==> src/rtl/button_repeat.sv <==
// -----------------------------------------------------------------------------
// button_repeat
//
// Turns a clean, debounced button level into one-cycle event pulses:
// a press pulse on an accepted rising edge, a release pulse when that press
// ends, and auto-repeat pulses while the button is held (first one
// HOLD_CYCLES after the press, then every REPEAT_CYCLES).
//
// Ports
//   clk            system clock, the only clock
//   reset          synchronous, active-high reset
//   level          debounced button level, synchronous to clk (1 = pressed)
//   en             event enable; 0 aborts any tracked press silently
//   press_pulse    one-cycle pulse on an accepted press
//   release_pulse  one-cycle pulse on release of an accepted press
//   repeat_pulse   one-cycle auto-repeat pulse
//   held           high while a press is being tracked
//   rep_cnt        repeats in the current press, saturating at 255
//
// States
//   state  | meaning
//   -------+-----------------------------------------------------------
//   IDLE   | no press tracked; waiting for an enabled rising edge
//   HOLD   | press accepted; timing the initial hold delay
//   REPEAT | hold delay elapsed; issuing periodic repeat pulses
// -----------------------------------------------------------------------------
module button_repeat #(
    parameter int HOLD_CYCLES   = 25000000,
    parameter int REPEAT_CYCLES = 5000000,
    parameter int CW            = 25
) (
    input  logic       clk,
    input  logic       reset,
    input  logic       level,
    input  logic       en,
    output logic       press_pulse,
    output logic       release_pulse,
    output logic       repeat_pulse,
    output logic       held,
    output logic [7:0] rep_cnt
);

    typedef enum logic [1:0] {
        IDLE   = 2'd0,
        HOLD   = 2'd1,
        REPEAT = 2'd2
    } state_t;

    // The counter runs down to zero and fires on the cycle it is found at
    // zero, so a load of N-1 gives a pulse spacing of exactly N cycles.
    localparam logic [CW-1:0] HOLD_LOAD   = CW'(HOLD_CYCLES - 1);
    localparam logic [CW-1:0] REPEAT_LOAD = CW'(REPEAT_CYCLES - 1);
    localparam logic [CW-1:0] CNT_ONE     = {{(CW-1){1'b0}}, 1'b1};

    state_t        state_q;
    state_t        state_nxt;
    logic [CW-1:0] cnt_q;
    logic [CW-1:0] cnt_nxt;
    logic          level_d;
    logic          press_nxt;
    logic          release_nxt;
    logic          repeat_nxt;
    logic          held_nxt;
    logic [7:0]    rep_cnt_nxt;
    logic [7:0]    rep_cnt_inc;
    logic          rise;
    logic          cnt_tc;

    assign rise        = level & ~level_d;
    assign cnt_tc      = (cnt_q == '0);
    assign rep_cnt_inc = (rep_cnt == 8'hFF) ? 8'hFF : rep_cnt + 8'd1;

    always_comb begin
        state_nxt   = state_q;
        cnt_nxt     = cnt_q;
        press_nxt   = 1'b0;
        release_nxt = 1'b0;
        repeat_nxt  = 1'b0;
        rep_cnt_nxt = rep_cnt;

        if (!en) begin
            // Aborted press: drop straight to IDLE, no release, keep rep_cnt.
            state_nxt = IDLE;
            cnt_nxt   = '0;
        end else begin
            case (state_q)
                IDLE: begin
                    if (rise) begin
                        state_nxt   = HOLD;
                        cnt_nxt     = HOLD_LOAD;
                        press_nxt   = 1'b1;
                        rep_cnt_nxt = 8'd0;
                    end
                end

                HOLD: begin
                    // Release is checked first so it wins over a repeat
                    // that would fire in the same cycle.
                    if (!level) begin
                        state_nxt   = IDLE;
                        cnt_nxt     = '0;
                        release_nxt = 1'b1;
                    end else if (cnt_tc) begin
                        state_nxt   = REPEAT;
                        cnt_nxt     = REPEAT_LOAD;
                        repeat_nxt  = 1'b1;
                        rep_cnt_nxt = rep_cnt_inc;
                    end else begin
                        cnt_nxt = cnt_q - CNT_ONE;
                    end
                end

                REPEAT: begin
                    if (!level) begin
                        state_nxt   = IDLE;
                        cnt_nxt     = '0;
                        release_nxt = 1'b1;
                    end else if (cnt_tc) begin
                        cnt_nxt     = REPEAT_LOAD;
                        repeat_nxt  = 1'b1;
                        rep_cnt_nxt = rep_cnt_inc;
                    end else begin
                        cnt_nxt = cnt_q - CNT_ONE;
                    end
                end

                default: begin
                    state_nxt = IDLE;
                    cnt_nxt   = '0;
                end
            endcase
        end

        held_nxt = (state_nxt != IDLE);
    end

    always_ff @(posedge clk) begin
        if (reset) begin
            state_q       <= IDLE;
            cnt_q         <= '0;
            // Treat the button as already pressed so a button held through
            // reset needs a genuine release/press before it counts.
            level_d       <= 1'b1;
            press_pulse   <= 1'b0;
            release_pulse <= 1'b0;
            repeat_pulse  <= 1'b0;
            held          <= 1'b0;
            rep_cnt       <= 8'd0;
        end else begin
            state_q       <= state_nxt;
            cnt_q         <= cnt_nxt;
            level_d       <= level;
            press_pulse   <= press_nxt;
            release_pulse <= release_nxt;
            repeat_pulse  <= repeat_nxt;
            held          <= held_nxt;
            rep_cnt       <= rep_cnt_nxt;
        end
    end

endmodule

==> config.mk <==
export PLATFORM = ihp-sg13g2
export DESIGN_NAME = button_repeat
export DESIGN_NICKNAME = d
export VERILOG_FILES = /design/src/rtl/button_repeat.sv
export SDC_FILE = /design/constraint.sdc
export NUM_CORES = 1
export LEC_CHECK = 0
export BUFFER_PORTS_ARGS = -buffer_cell sg13g2_buf_4
export CORE_ASPECT_RATIO = 2
export CORE_MARGIN = 25
export CORE_UTILIZATION = 30
export DETAILED_ROUTE_END_ITERATION = 6
export SYNTH_ARGS = -nofsm -noshare
export SYNTH_HDL_FRONTEND = slang
export SYNTH_SLANG_ARGS = --single-unit
==> constraint.sdc <==
create_clock -name clk -period 1.44 [get_ports clk]
set_input_delay 0.216 -clock clk [delete_from_list [all_inputs] [get_ports clk]]
set_output_delay 0.216 -clock clk [all_outputs]
set_load 0.01 [all_outputs]
Word-level counts from Yosys, hierarchy flattened --
Index checks and enable logic that the tools add are counted.
Word-level totals: bits in registers 40, latch bits 0, memory bits (writable) 0, ROM bits 0, input bits 4, output and inout port bits 12, word-level logic and storage cells 50, memories 0
Cells by class: add/subtract/negate cells 2, multipliers 0, divide/modulo/power cells 0, magnitude comparators 0, equal/unequal tests 6, shift-type cells 0, muxes and demuxes 18, bitwise operators 6, reduce and logical (&&, ||, !) cells 10
Operator list (number):
- two-way mux 25 bit | 3
- case mux 25 bit (2 select lines) | 1
- two-way mux 8 bit | 4
- zero test 25 bit | 1
- subtractor 25 x 1 -> 25 bit (second input constant) | 1
- case mux 8 bit (2 select lines) | 1
- two-way mux 2 bit | 5
- adder 8 x 1 -> 8 bit (second input constant) | 1
- equality test 8 bit (second input constant) | 1
- case mux 2 bit (3 select lines) | 1
- OR reduction 3 bit | 2
- inverter 1 bit | 5
- AND reduction 5 bit | 1
- != test 2 x 1 -> 1 bit (second input constant) | 2
- nonzero test 2 bit | 2
- OR reduction 2 bit | 2
- OR reduction 4 bit | 1
- two-way mux 1 bit | 3
- equality test 2 x 1 -> 1 bit (second input constant) | 1
- equality test 2 bit (second input constant) | 1
- zero test 2 bit | 1
- != test 2 bit (second input constant) | 1
- AND 1 bit | 1

Logic depth before layout (Yosys ltp) --
Gate-level depths: netlist (run 1).
depth after elaboration 6, gate-level depth with buffers 9, depth with buffers taken out 6

Least setup slack after synthesis (run 1) --
No wires, ideal clock.
path type register to register, from register cnt_q[9], to register rep_cnt[5], library setup time 125 ps, data arrival time 1331 ps, data required time 1315 ps, path slack -16 ps, cell stages (with the launch flop) 9, buffers on the path 2, period minus slack after synthesis 1456 ps, cell sequence dfrbpq_1 -> or4_1 -> or4_1 -> or4_1 -> a221oi_1 -> buf_2 -> buf_8 -> and3_1 -> nor3_2
On the way: word-level cells in the longest chain between the ends 3
RTL lines:
- start: declaration | RTL line 57 | logic [CW-1:0] cnt_q;
- start signal: assignment | RTL line 151 | cnt_q <= cnt_nxt;
- zero test 25 bit | RTL line 70 | assign cnt_tc = (cnt_q == '0);
- != test 2 x 1 -> 1 bit (no source line)
- AND reduction 5 bit (no source line)
- end signal: assignment | RTL line 157 | rep_cnt <= rep_cnt_nxt;
- end: declaration | RTL line 40 | output logic [7:0] rep_cnt
No other way between the ends. A chain may end at the register's enable or synchronous reset.

Worst setup path after layout (run 1) --
from register cnt_q[16], to register rep_cnt[5]
The elaborated chain is that of the path after synthesis.

==> results of run 1 <==
placed cells by master, fill, tap and decap left out, drive strengths merged, types with 2 or more instances in the layout:
cell type,n
nor2,26
nor4,6
nand2,19
a221oi,9
and2,9
nor2b,3
or2,6
nand3,6
inv,14
or4,4
nor3,22
tiehi,40
or3,4
and3,7
and4,2
a21o,2
a21oi,26
o21ai,30
nand2b,5
dfrbpq,40
buf,97
cells by family after synthesis:
kind of cell           after synthesis
buffers and inverters               25
AND/OR/NAND/NOR                    120
XOR/XNOR                             1
other                                1
flip-flops                          40
multiplexers                         1
AO/OA/AOI/OAI                       68
cell type report:
| class | instances | area [um^2] |
|---|---|---|
| flip-flops and latches | 40 | 1960 |
| clock buffers | 9 | 212 |
| inverters | 14 | 76.2 |
| fillers | 829 | 7540 |
| tie cells | 40 | 290 |
| multi-input cells | 190 | 1920 |
| repair buffers | 88 | 798 |
Yosys cell counts, types with 5 or more instances:
| cell | count |
|---|---|
| sg13g2_nor2_1 | 26 |
| sg13g2_nand2_1 | 19 |
| sg13g2_a21oi_1 | 24 |
| sg13g2_and3_1 | 7 |
| sg13g2_or2_1 | 6 |
| sg13g2_a221oi_1 | 9 |
| sg13g2_buf_1 | 9 |
| sg13g2_nand3_1 | 6 |
| sg13g2_o21ai_1 | 30 |
| sg13g2_dfrbpq_1 | 40 |
| sg13g2_nor3_2 | 5 |
| sg13g2_and2_1 | 9 |
| sg13g2_nor3_1 | 17 |
| sg13g2_nor4_1 | 6 |
| sg13g2_nand2b_1 | 5 |
| sg13g2_inv_1 | 14 |
registers in the layout, summed over array words and instances, names as in the netlist:
name / count
cnt_q: 25
rep_cnt: 8
state_q: 2
held: 1
level_d: 1
press_pulse: 1
release_pulse: 1
repeat_pulse: 1
path summary, 6_finish.rpt:
kind	slack [ns]	end	startpoint
worst max-delay path	-0.05	rep_cnt[5]	cnt_q[16]
worst min-delay path	0.19	rep_cnt[6]	reset
worst max register to register	-0.05	rep_cnt[5]	cnt_q[16]
worst min register to register	0.31	rep_cnt[2]	rep_cnt[2]
stage by stage:
step                std cells  TNS, ns  hold slack, ns
floorplan                 295        0           0.270
global route              381    -1.38           0.174
detailed placement        365   -0.372           0.297
finish                    381   -0.308           0.187
CTS                       376   -0.277           0.168
global placement          365   -0.236           0.294
report_power, final:
group | switching, mW | internal, mW
combinational | 0.154 | 0.112
clock | 0.289 | 0.458
sequential | 0.00726 | 1.53
layer usage:
metal / global-route usage, % / wire, um / up-vias / share of wire, %
Metal1: - / - / 1162 / -
Metal2: 12.9 / 4850 / 975 / 56
Metal5: 0 / 25 / - / 0.29
Metal3: 4.90 / 2750 / 127 / 32
Metal4: 1.09 / 1090 / 2 / 13
timing repair:
action | 4_1_cts | 5_1_grt
endpoints found under the setup margin | 14 | 20
setup buffers | 2 | 5
cloned | 0 | 0
hold buffers | 0 | 0
gates resized for setup | 6 | 9
pin swaps | 4 | 6
==> impl_metrics.env, run 1 <==
export IMPL_finalSetupViolCount=11
export IMPL_skew_ns=0.00372
export IMPL_tightestPinTransition_ns=0.353
export IMPL_detailedRoute_firstIterationViolations=175
export IMPL_grt_pass1_vias=2103
export IMPL_die_height_um=213
export IMPL_dr_drc_count=0
export IMPL_crit_type="flop to flop"
export IMPL_final_core_utilization_pct=41.1
export IMPL_placeableCoreArea_mm2=0.0128
export IMPL_design_power_total_mw=2.55
export IMPL_tritoncts="built"
export IMPL_critical_path_most_common_cell="sg13g2_or4_1"
export IMPL_grt_start_max_net_pins=9
export IMPL_drv_fanout=0
export IMPL_clk_pin_slew_ns=0.03
export IMPL_leakagePower_nw=491
export IMPL_reg2regPathDepth=8
export IMPL_dp_worst_setup_slack_ns=-0.0638
export IMPL_cell_row_count=42
export IMPL_firstDrtPassIters=4
export IMPL_gpl_final_weighted_congestion=0.495
export IMPL_vias_per_cell=5.95
export IMPL_critPathSlowestCell="sg13g2_or4_1"
export IMPL_synthDominantAreaCellType="sg13g2_dfrbpq_1"
export IMPL_postLayoutSetupSlackWorst_ns=-0.0511
export IMPL_synthesis_area_per_instance_um2=15.6
export IMPL_cells_on_worst_hold_path=2
export IMPL_timing_fmax_ghz=0.671
export IMPL_groute_usage_overall_pct=4.43
export IMPL_grt_pass1_wl_um=13500
export IMPL_wl_per_cell_um=22.9
export IMPL_final_min_clock_period_ns=1.49
export IMPL_floorplan_die_area_mm2=0.0280
export IMPL_failed_checks="setup timing"
export IMPL_drt_wl_total_um=8720
export IMPL_synth_warning_count=1
export IMPL_final_net_count=387
export IMPL_detailed_place_hpwl_um=6890
export IMPL_critical_path_required_ns=1.49
export IMPL_cpLargestDelayFamily="simple AND/OR/NAND/NOR gates"
export IMPL_final_hold_viol_count=0
export IMPL_netlist_area_mm2=0.00399
export IMPL_design_area_mm2=0.00526
export IMPL_vdd_ir_drop_worst_mv=3.03
export IMPL_timing_hold_worst_class="primary input to flop"
export IMPL_clock_tree_htree_level_count=3
export IMPL_synth_distinct_cells=29
export IMPL_delay_of_the_slowest_cell_on_the_worst_path_ns=0.23
export IMPL_yosys_top_cells_area="sg13g2_dfrbpq_1, sg13g2_o21ai_1, sg13g2_a21oi_1"
export IMPL_grt_overflow=0
export IMPL_clock_latency_ns=0.17
export IMPL_worst_setup_path_end_kind="flop"
export IMPL_chipWidth_um=132
export IMPL_timing_final_crit_share_pct=104
export IMPL_rsz0062_at_grt="yes"
export IMPL_area_growth_pct=31.9
export IMPL_timing_final_max_slew_violations=0
export IMPL_port_buffer_count=15
export IMPL_dr_total_vias=2266
export IMPL_relSlewSlack_pct=85.9
export IMPL_power_density_over_the_cells_mw_per_mm2=485
export IMPL_detail_route_antenna_nets=0
export IMPL_synth_mux_area_fraction_pct=0.455
export IMPL_outcome="finished, violations left"
export IMPL_synth_yosys_seq_area_share_pct=49.1
export IMPL_path_max_fanout=6
export IMPL_clock_sink_count=40
export IMPL_largest_family_of_logic_cells_by_synthesized_area="simple AND/OR/NAND/NOR gates"
export IMPL_cts_inserted_buffers=9
export IMPL_synth_simple_gate_area_share_pct=28.3
export IMPL_ioPinCount=16
export IMPL_path_buf_inv=2
export IMPL_synth_compound_area_share_pct=17.2
export IMPL_timing_critical_path_from_type="flop"
export IMPL_antenna_diode_count=0
export IMPL_cp_cell_sequence="or4_1 > or4_1 > or4_1 > a221oi_1 > buf_2 > buf_2 > and3_1 > nor3_2"
export IMPL_synth_largest_type_area_fraction_pct=49.1
export IMPL_post_synth_inst_count=256
export IMPL_clock_path_buffers=2
export IMPL_postSynthRegisterBits=40
export IMPL_post_dp_cell_area_mm2=0.00489
export IMPL_initial_core_util_pct=31.2
export IMPL_antenna_found_initial=0
export IMPL_arrival_ns=1.54
export IMPL_layout_drive_gt1_share_pct=14.2
export IMPL_post_synth_xor_area_fraction_pct=0.364
export IMPL_synthFlopType="sg13g2_dfrbpq_1"
export IMPL_tap_cell_count=0
export IMPL_cts_root_buffer_cell="sg13g2_buf_8"
export IMPL_worstSetupPathDepth=8
export IMPL_drv_cap=0
(Power assumes the default switching activity.)
==> inputs of run 2 (changes only) <==
Settings changed: ABC_AREA from default to 1.
==> impl_metrics.env, run 2 <==
export IMPL_antenna_found_initial=0
export IMPL_critical_path_required_ns=1.49
export IMPL_rsz0062_at_grt="yes"
export IMPL_synthFlopType="sg13g2_dfrbpq_1"
export IMPL_largest_register_ffs=25
export IMPL_dr_drc_count=0
export IMPL_grt_busiest_layer="Metal2"
export IMPL_final_hold_viol_count=0
export IMPL_layout_cells_most_common="sg13g2_nand2_1"
export IMPL_synth_yosys_seq_area_share_pct=48.1
export IMPL_highest_count_cells_in_the_layout_ignoring_fill_and_taps="sg13g2_nand2_1, sg13g2_buf_1, sg13g2_tiehi"
export IMPL_port_buffer_count=15
export IMPL_clock_latency_ns=0.18
export IMPL_grt_start_max_net_pins=9
export IMPL_placeableCoreArea_mm2=0.0133
export IMPL_chipWidth_um=132
export IMPL_drv_cap=0
export IMPL_yosys_top_cells_area="sg13g2_dfrbpq_1, sg13g2_nand2_1, sg13g2_o21ai_1"
export IMPL_drv_fanout=0
export IMPL_groute_usage_overall_pct=4.05
export IMPL_grt_pass1_vias=1960
export IMPL_reg2regPathDepth=16
export IMPL_final_core_utilization_pct=39.0
export IMPL_clk_pin_slew_ns=0.03
export IMPL_tap_cell_count=0
export IMPL_path_max_fanout=4
export IMPL_outcome="finished, final reports clean"
export IMPL_tightestPinTransition_ns=0.233
export IMPL_layoutNonFillerInstCount=399
export IMPL_skew_ns=0.00198
export IMPL_clock_tree_htree_level_count=3
export IMPL_drt_wl_total_um=8070
export IMPL_synth_warning_count=1
export IMPL_grt_overflow=0
export IMPL_arrival_ns=1.48
export IMPL_layout_top_registers="cnt_q x25, rep_cnt x8, state_q x2"
export IMPL_synthDominantAreaCellType="sg13g2_dfrbpq_1"
export IMPL_nFillCells=897
export IMPL_power_density_over_the_cells_mw_per_mm2=514
export IMPL_synth_distinct_cells=23
export IMPL_gpl_final_weighted_congestion=0.463
export IMPL_hold_buffers=0
export IMPL_netlist_area_mm2=0.00407
export IMPL_leakagePower_nw=518
export IMPL_relSlewSlack_pct=90.7
export IMPL_grt_use_metal2_pct=13.0
export IMPL_synth_top_cells_by_count="sg13g2_nand2_1, sg13g2_dfrbpq_1, sg13g2_o21ai_1"
export IMPL_wl_per_cell_um=20.2
export IMPL_detail_route_antenna_nets=0
export IMPL_yosys_cell_count_top_type="sg13g2_nand2_1"
export IMPL_timing_final_crit_share_pct=98.9
export IMPL_clock_path_buffers=2
export IMPL_crit_type="flop to flop"
export IMPL_cts_inserted_buffers=9
export IMPL_floorplan_die_area_mm2=0.0284
export IMPL_postSynthRegisterBits=40
export IMPL_die_height_um=215
export IMPL_area_growth_pct=27.1
export IMPL_timing_fmax_ghz=0.702
export IMPL_initial_core_util_pct=30.7
export IMPL_detailed_place_hpwl_um=6260
export IMPL_dr_total_vias=2190
export IMPL_cell_row_count=43
export IMPL_worst_setup_path_end_kind="flop"
export IMPL_vdd_ir_drop_worst_mv=5.42
export IMPL_timing_final_max_slew_violations=0
export IMPL_tns_ns=0
export IMPL_layout_drive_gt1_share_pct=12.8
export IMPL_synth_largest_type_area_fraction_pct=48.1
export IMPL_detailedRoute_firstIterationViolations=103
export IMPL_post_synth_inst_count=289
export IMPL_final_net_count=405
export IMPL_timing_critical_path_from_type="flop"
export IMPL_cells_on_worst_hold_path=2
export IMPL_grt_pass1_wl_um=12500
export IMPL_vias_per_cell=5.49
export IMPL_tritoncts="built"
export IMPL_multi_input_comb_area_mm2=0.00190
export IMPL_placed_cells=371
export IMPL_synthesis_area_per_instance_um2=14.1
export IMPL_ioPinCount=16
export IMPL_cts_root_buffer_cell="sg13g2_buf_8"
export IMPL_metal4_usage_pct=0
export IMPL_largest_register="cnt_q"
export IMPL_grt_use_metal3_pct=4.31
export IMPL_timing_hold_worst_class="primary input to flop"
export IMPL_antenna_diode_count=0
export IMPL_seqCellArea_mm2=0.00196
export IMPL_final_min_clock_period_ns=1.42
export IMPL_clock_sink_count=40
export IMPL_firstDrtPassIters=4
export IMPL_final_hold_worst_slack_ns=0.182
export IMPL_finalSetupViolCount=0
## run 2: cell count changes after synthesis, moves of 6 or more
cell             previous run  this run
sg13g2_nand3_1              6        16
sg13g2_a221oi_1             9         0
sg13g2_o21ai_1             30        37
sg13g2_nor3_1              17         9
sg13g2_xnor2_1              0         6
sg13g2_inv_1               14        33
sg13g2_or2_1                6         0
sg13g2_and2_1               9         1
sg13g2_nand2_1             19        54
sg13g2_nor2b_1              3        11
sg13g2_and3_1               7         0
## run 2: worst max-delay path, cell delays in order, from the launching register on
cell	delay (ns)
sg13g2_dfrbpq_2	0.20
sg13g2_nor2_2	0.09
sg13g2_buf_1	0.09
sg13g2_buf_1	0.06
sg13g2_buf_1	0.06
sg13g2_buf_1	0.07
sg13g2_buf_1	0.06
sg13g2_buf_1	0.06
sg13g2_buf_1	0.06
sg13g2_buf_1	0.07
sg13g2_buf_1	0.07
sg13g2_buf_1	0.06
sg13g2_buf_1	0.07
sg13g2_buf_1	0.07
sg13g2_nor2_1	0.03
sg13g2_o21ai_1	0.10
sg13g2_a21oi_1	0.07
## run 2: repair_timing
| item | in CTS | in global routing |
|---|---|---|
| setup buffers | 0 | 19 |
| endpoints found under the setup margin | 2 | 26 |
| pin swaps | 0 | 7 |
| gates resized for setup | 1 | 17 |
## run 2: cell families after synthesis
| logic type | after synthesis | share of synthesized area [%] |
|---|---|---|
| other | 1 | 0.178 |
| buffers and inverters | 39 | 6.28 |
| AND/OR/NAND/NOR | 131 | 26.3 |
| flip-flops | 40 | 48.1 |
| XOR/XNOR | 11 | 3.92 |
| AO/OA/AOI/OAI | 67 | 15.2 |
## run 2: layer usage
layer | vias up | part of all wire, % | routed length (um)
Metal1 | 1167 | - | -
Metal2 | 959 | 65 | 5230
Metal3 | 64 | 31 | 2470
Metal4 | 0 | 4.6 | 370
Metal5 | - | 0 | 0
## run 2: path summary, 6_finish.rpt
check / end / slack [ns] / startpoint
max: cnt_q[2] / 0.02 / cnt_q[1]
min: rep_cnt[6] / 0.18 / reset
max reg2reg: cnt_q[2] / 0.02 / cnt_q[1]
min reg2reg: cnt_q[22] / 0.30 / cnt_q[22]
## run 2: metrics by stage
step	instance area (um^2)	power [mW]	setup slack, ns
after global routing	5180	2.77	-0.153
final	5180	2.66	0.0159
after detailed placement	4760	1.87	-0.0291
after global placement	4760	1.87	0.0231
after CTS	4980	2.64	0.0250
after floorplan	4350	1.77	0.0699
## run 2: final cells by class
cell class | count | area share [%]
Clock buffer | 9 | 4.10
Inverter | 33 | 3.61
Multi-Input combinational cell | 209 | 36.6
Sequential cell | 40 | 37.9
Tie cell | 40 | 5.61
Timing Repair Buffer | 68 | 12.1
## run 2: where the power goes
| part | internal [mW] | switching (mW) |
|---|---|---|
| registers | 1.55 | 0.0188 |
| clock network | 0.458 | 0.294 |
| logic | 0.142 | 0.201 |
| total | 2.15 | 0.514 |
==> inputs of run 3 (changes only) <==
Settings changed: CORE_MARGIN 25 to default.
==> impl_metrics.env, run 3 (same netlist as run 2, synthesis figures left out) <==
export IMPL_dr_total_vias=2098
export IMPL_worstSetupPathDepth=10
export IMPL_final_net_count=395
export IMPL_vdd_ir_drop_worst_mv=13.2
export IMPL_outcome="finished, final reports clean"
export IMPL_clock_sink_count=40
export IMPL_cell_row_count=43
export IMPL_highest_count_cells_in_the_layout_ignoring_fill_and_taps="sg13g2_nand2_1, sg13g2_dfrbpq_1, sg13g2_tiehi"
export IMPL_antenna_found_initial=0
export IMPL_post_dp_cell_area_mm2=0.00478
export IMPL_finalSetupViolCount=0
export IMPL_layout_drive_gt1_share_pct=10.5
export IMPL_placeableCoreArea_mm2=0.0133
export IMPL_reg2regPathDepth=10
export IMPL_delay_of_the_slowest_cell_on_the_worst_path_ns=0.19
export IMPL_tightestPinTransition_ns=0.282
export IMPL_layout_cells_most_common="sg13g2_nand2_1"
export IMPL_timing_final_crit_share_pct=91.9
export IMPL_path_max_fanout=6
export IMPL_drv_cap=0
export IMPL_tap_cell_count=0
export IMPL_tritoncts="built"
export IMPL_floorplan_die_area_mm2=0.0234
export IMPL_chipWidth_um=117
export IMPL_gpl_final_weighted_congestion=0.473
export IMPL_dr_drc_count=0
export IMPL_detailedRoute_firstIterationViolations=112
export IMPL_cpLargestDelayFamily="simple AND/OR/NAND/NOR gates"
export IMPL_grt_pass1_vias=1952
export IMPL_relSlewSlack_pct=88.7
export IMPL_placed_cells=375
export IMPL_tns_ns=0
export IMPL_min_from="reset"
export IMPL_cts_inserted_buffers=9
export IMPL_vias_per_cell=5.39
export IMPL_crit_type="flop to flop"
export IMPL_cts_root_buffer_cell="sg13g2_buf_8"
export IMPL_critPathSlowestCell="sg13g2_dfrbpq_1"
export IMPL_drt_wl_total_um=7450
export IMPL_wl_per_cell_um=19.1
export IMPL_area_growth_pct=24.4
export IMPL_largest_register="cnt_q"
export IMPL_timing_critical_path_from_type="flop"
export IMPL_skew_ns=0.00201
export IMPL_layoutNonFillerInstCount=389
export IMPL_clock_latency_ns=0.17
export IMPL_grt_pass1_wl_um=12000
export IMPL_design_area_mm2=0.00507
export IMPL_arrival_ns=1.37
export IMPL_groute_usage_overall_pct=4.61
export IMPL_final_core_utilization_pct=38.0
export IMPL_worstReg2RegEnd="cnt_q[6]"
export IMPL_endpoint="cnt_q[6]"
export IMPL_cp_cell_sequence="nor2_2 > nand4_1 > buf_2 > nor4_2 > buf_4 > nand3_1 > nor2b_1 > nor2_1 > o21ai_1 > a21oi_1"
export IMPL_final_hold_viol_count=0
export IMPL_grt_overflow=0
export IMPL_worst_r2r_startpoint="cnt_q[0]"
export IMPL_detail_route_antenna_nets=0
export IMPL_drv_fanout=0
export IMPL_layout_top_registers="cnt_q x25, rep_cnt x8, state_q x2"
export IMPL_timing_fmax_ghz=0.756
export IMPL_initial_core_util_pct=30.5
export IMPL_setup_slack_on_the_worst_flop_to_flop_path_ns=0.12
export IMPL_critPathLaunch="cnt_q[0]"
export IMPL_worst_setup_path_end_kind="flop"
export IMPL_firstDrtPassIters=4
export IMPL_antenna_diode_count=0
export IMPL_leakagePower_nw=529
export IMPL_power_density_over_the_cells_mw_per_mm2=520
export IMPL_clock_tree_htree_level_count=3
export IMPL_timing_final_max_slew_violations=0
export IMPL_ioPinCount=16
export IMPL_die_height_um=200
export IMPL_final_min_clock_period_ns=1.32
export IMPL_clock_path_buffers=2
export IMPL_port_buffer_count=15
export IMPL_grt_start_max_net_pins=9
export IMPL_timing_hold_worst_class="primary input to flop"
export IMPL_path_buf_inv=2
export IMPL_largest_register_ffs=25
export IMPL_critical_path_required_ns=1.49
export IMPL_clk_pin_slew_ns=0.03
export IMPL_detailed_place_hpwl_um=5970
run 3: cell count changes in the layout (fill, tap and decap cells not counted), moves of 2 or more:
cell             delta
sg13g2_buf_1       -10
sg13g2_dfrbpq_1     +2
sg13g2_dfrbpq_2     -2
sg13g2_inv_1        +2
sg13g2_inv_2        -2
sg13g2_nand2_1      +3
sg13g2_nand2_2      -3
sg13g2_nor2b_1      +3
sg13g2_nor2b_2      -3
run 3: worst min-delay path by stage:
stage / cells past startpoint / slack [ns] / end
final: 2 / 0.18 / rep_cnt[6]
after global routing: 2 / 0.17 / rep_cnt[6]
after CTS: 2 / 0.18 / rep_cnt[6]
after detailed placement: 2 / 0.31 / cnt_q[22]
after global placement: 2 / 0.29 / cnt_q[10]
after floorplan: 1 / 0.27 / rep_cnt[6]
run 3: final cells by class:
| cell class | instances | area (um^2) |
|---|---|---|
| Fill cell | 895 | 8280 |
| Sequential cell | 40 | 1960 |
| Multi-Input combinational cell | 209 | 1870 |
| Timing Repair Buffer | 58 | 546 |
| Tie cell | 40 | 290 |
| Clock buffer | 9 | 212 |
| Inverter | 33 | 183 |
run 3: power by group:
part           switching, mW  internal [mW]  total [mW]
registers             0.0184           1.55        1.56
clock network          0.287          0.458       0.745
logic                  0.191          0.132       0.323
total                  0.497           2.13        2.63
run 3: through the flow:
step / setup slack, ns / power [mW] / hold WS [ns]
floorplan: 0.0699 / 1.77 / 0.269
global placement: -0.0132 / 1.87 / 0.294
detailed placement: -0.0412 / 1.88 / 0.305
CTS: 0.0272 / 2.63 / 0.175
global route: -0.0140 / 2.73 / 0.172
finish: 0.117 / 2.63 / 0.184
run 3: routing by layer:
metal | wire length (um) | global-route usage (%) | vias to the layer above
Metal4 | 296 | 0 | 0
Metal5 | 0 | 0 | -
Metal2 | 4700 | 14.1 | 906
Metal1 | - | - | 1144
Metal3 | 2450 | 5.48 | 48
run 3: repair_timing:
| item | CTS | global route |
|---|---|---|
| setup buffers | 0 | 5 |
| hold buffers | 0 | 0 |
| endpoints found under the setup margin | 3 | 22 |
| gates resized for setup | 1 | 6 |
| pin swaps | 0 | 1 |
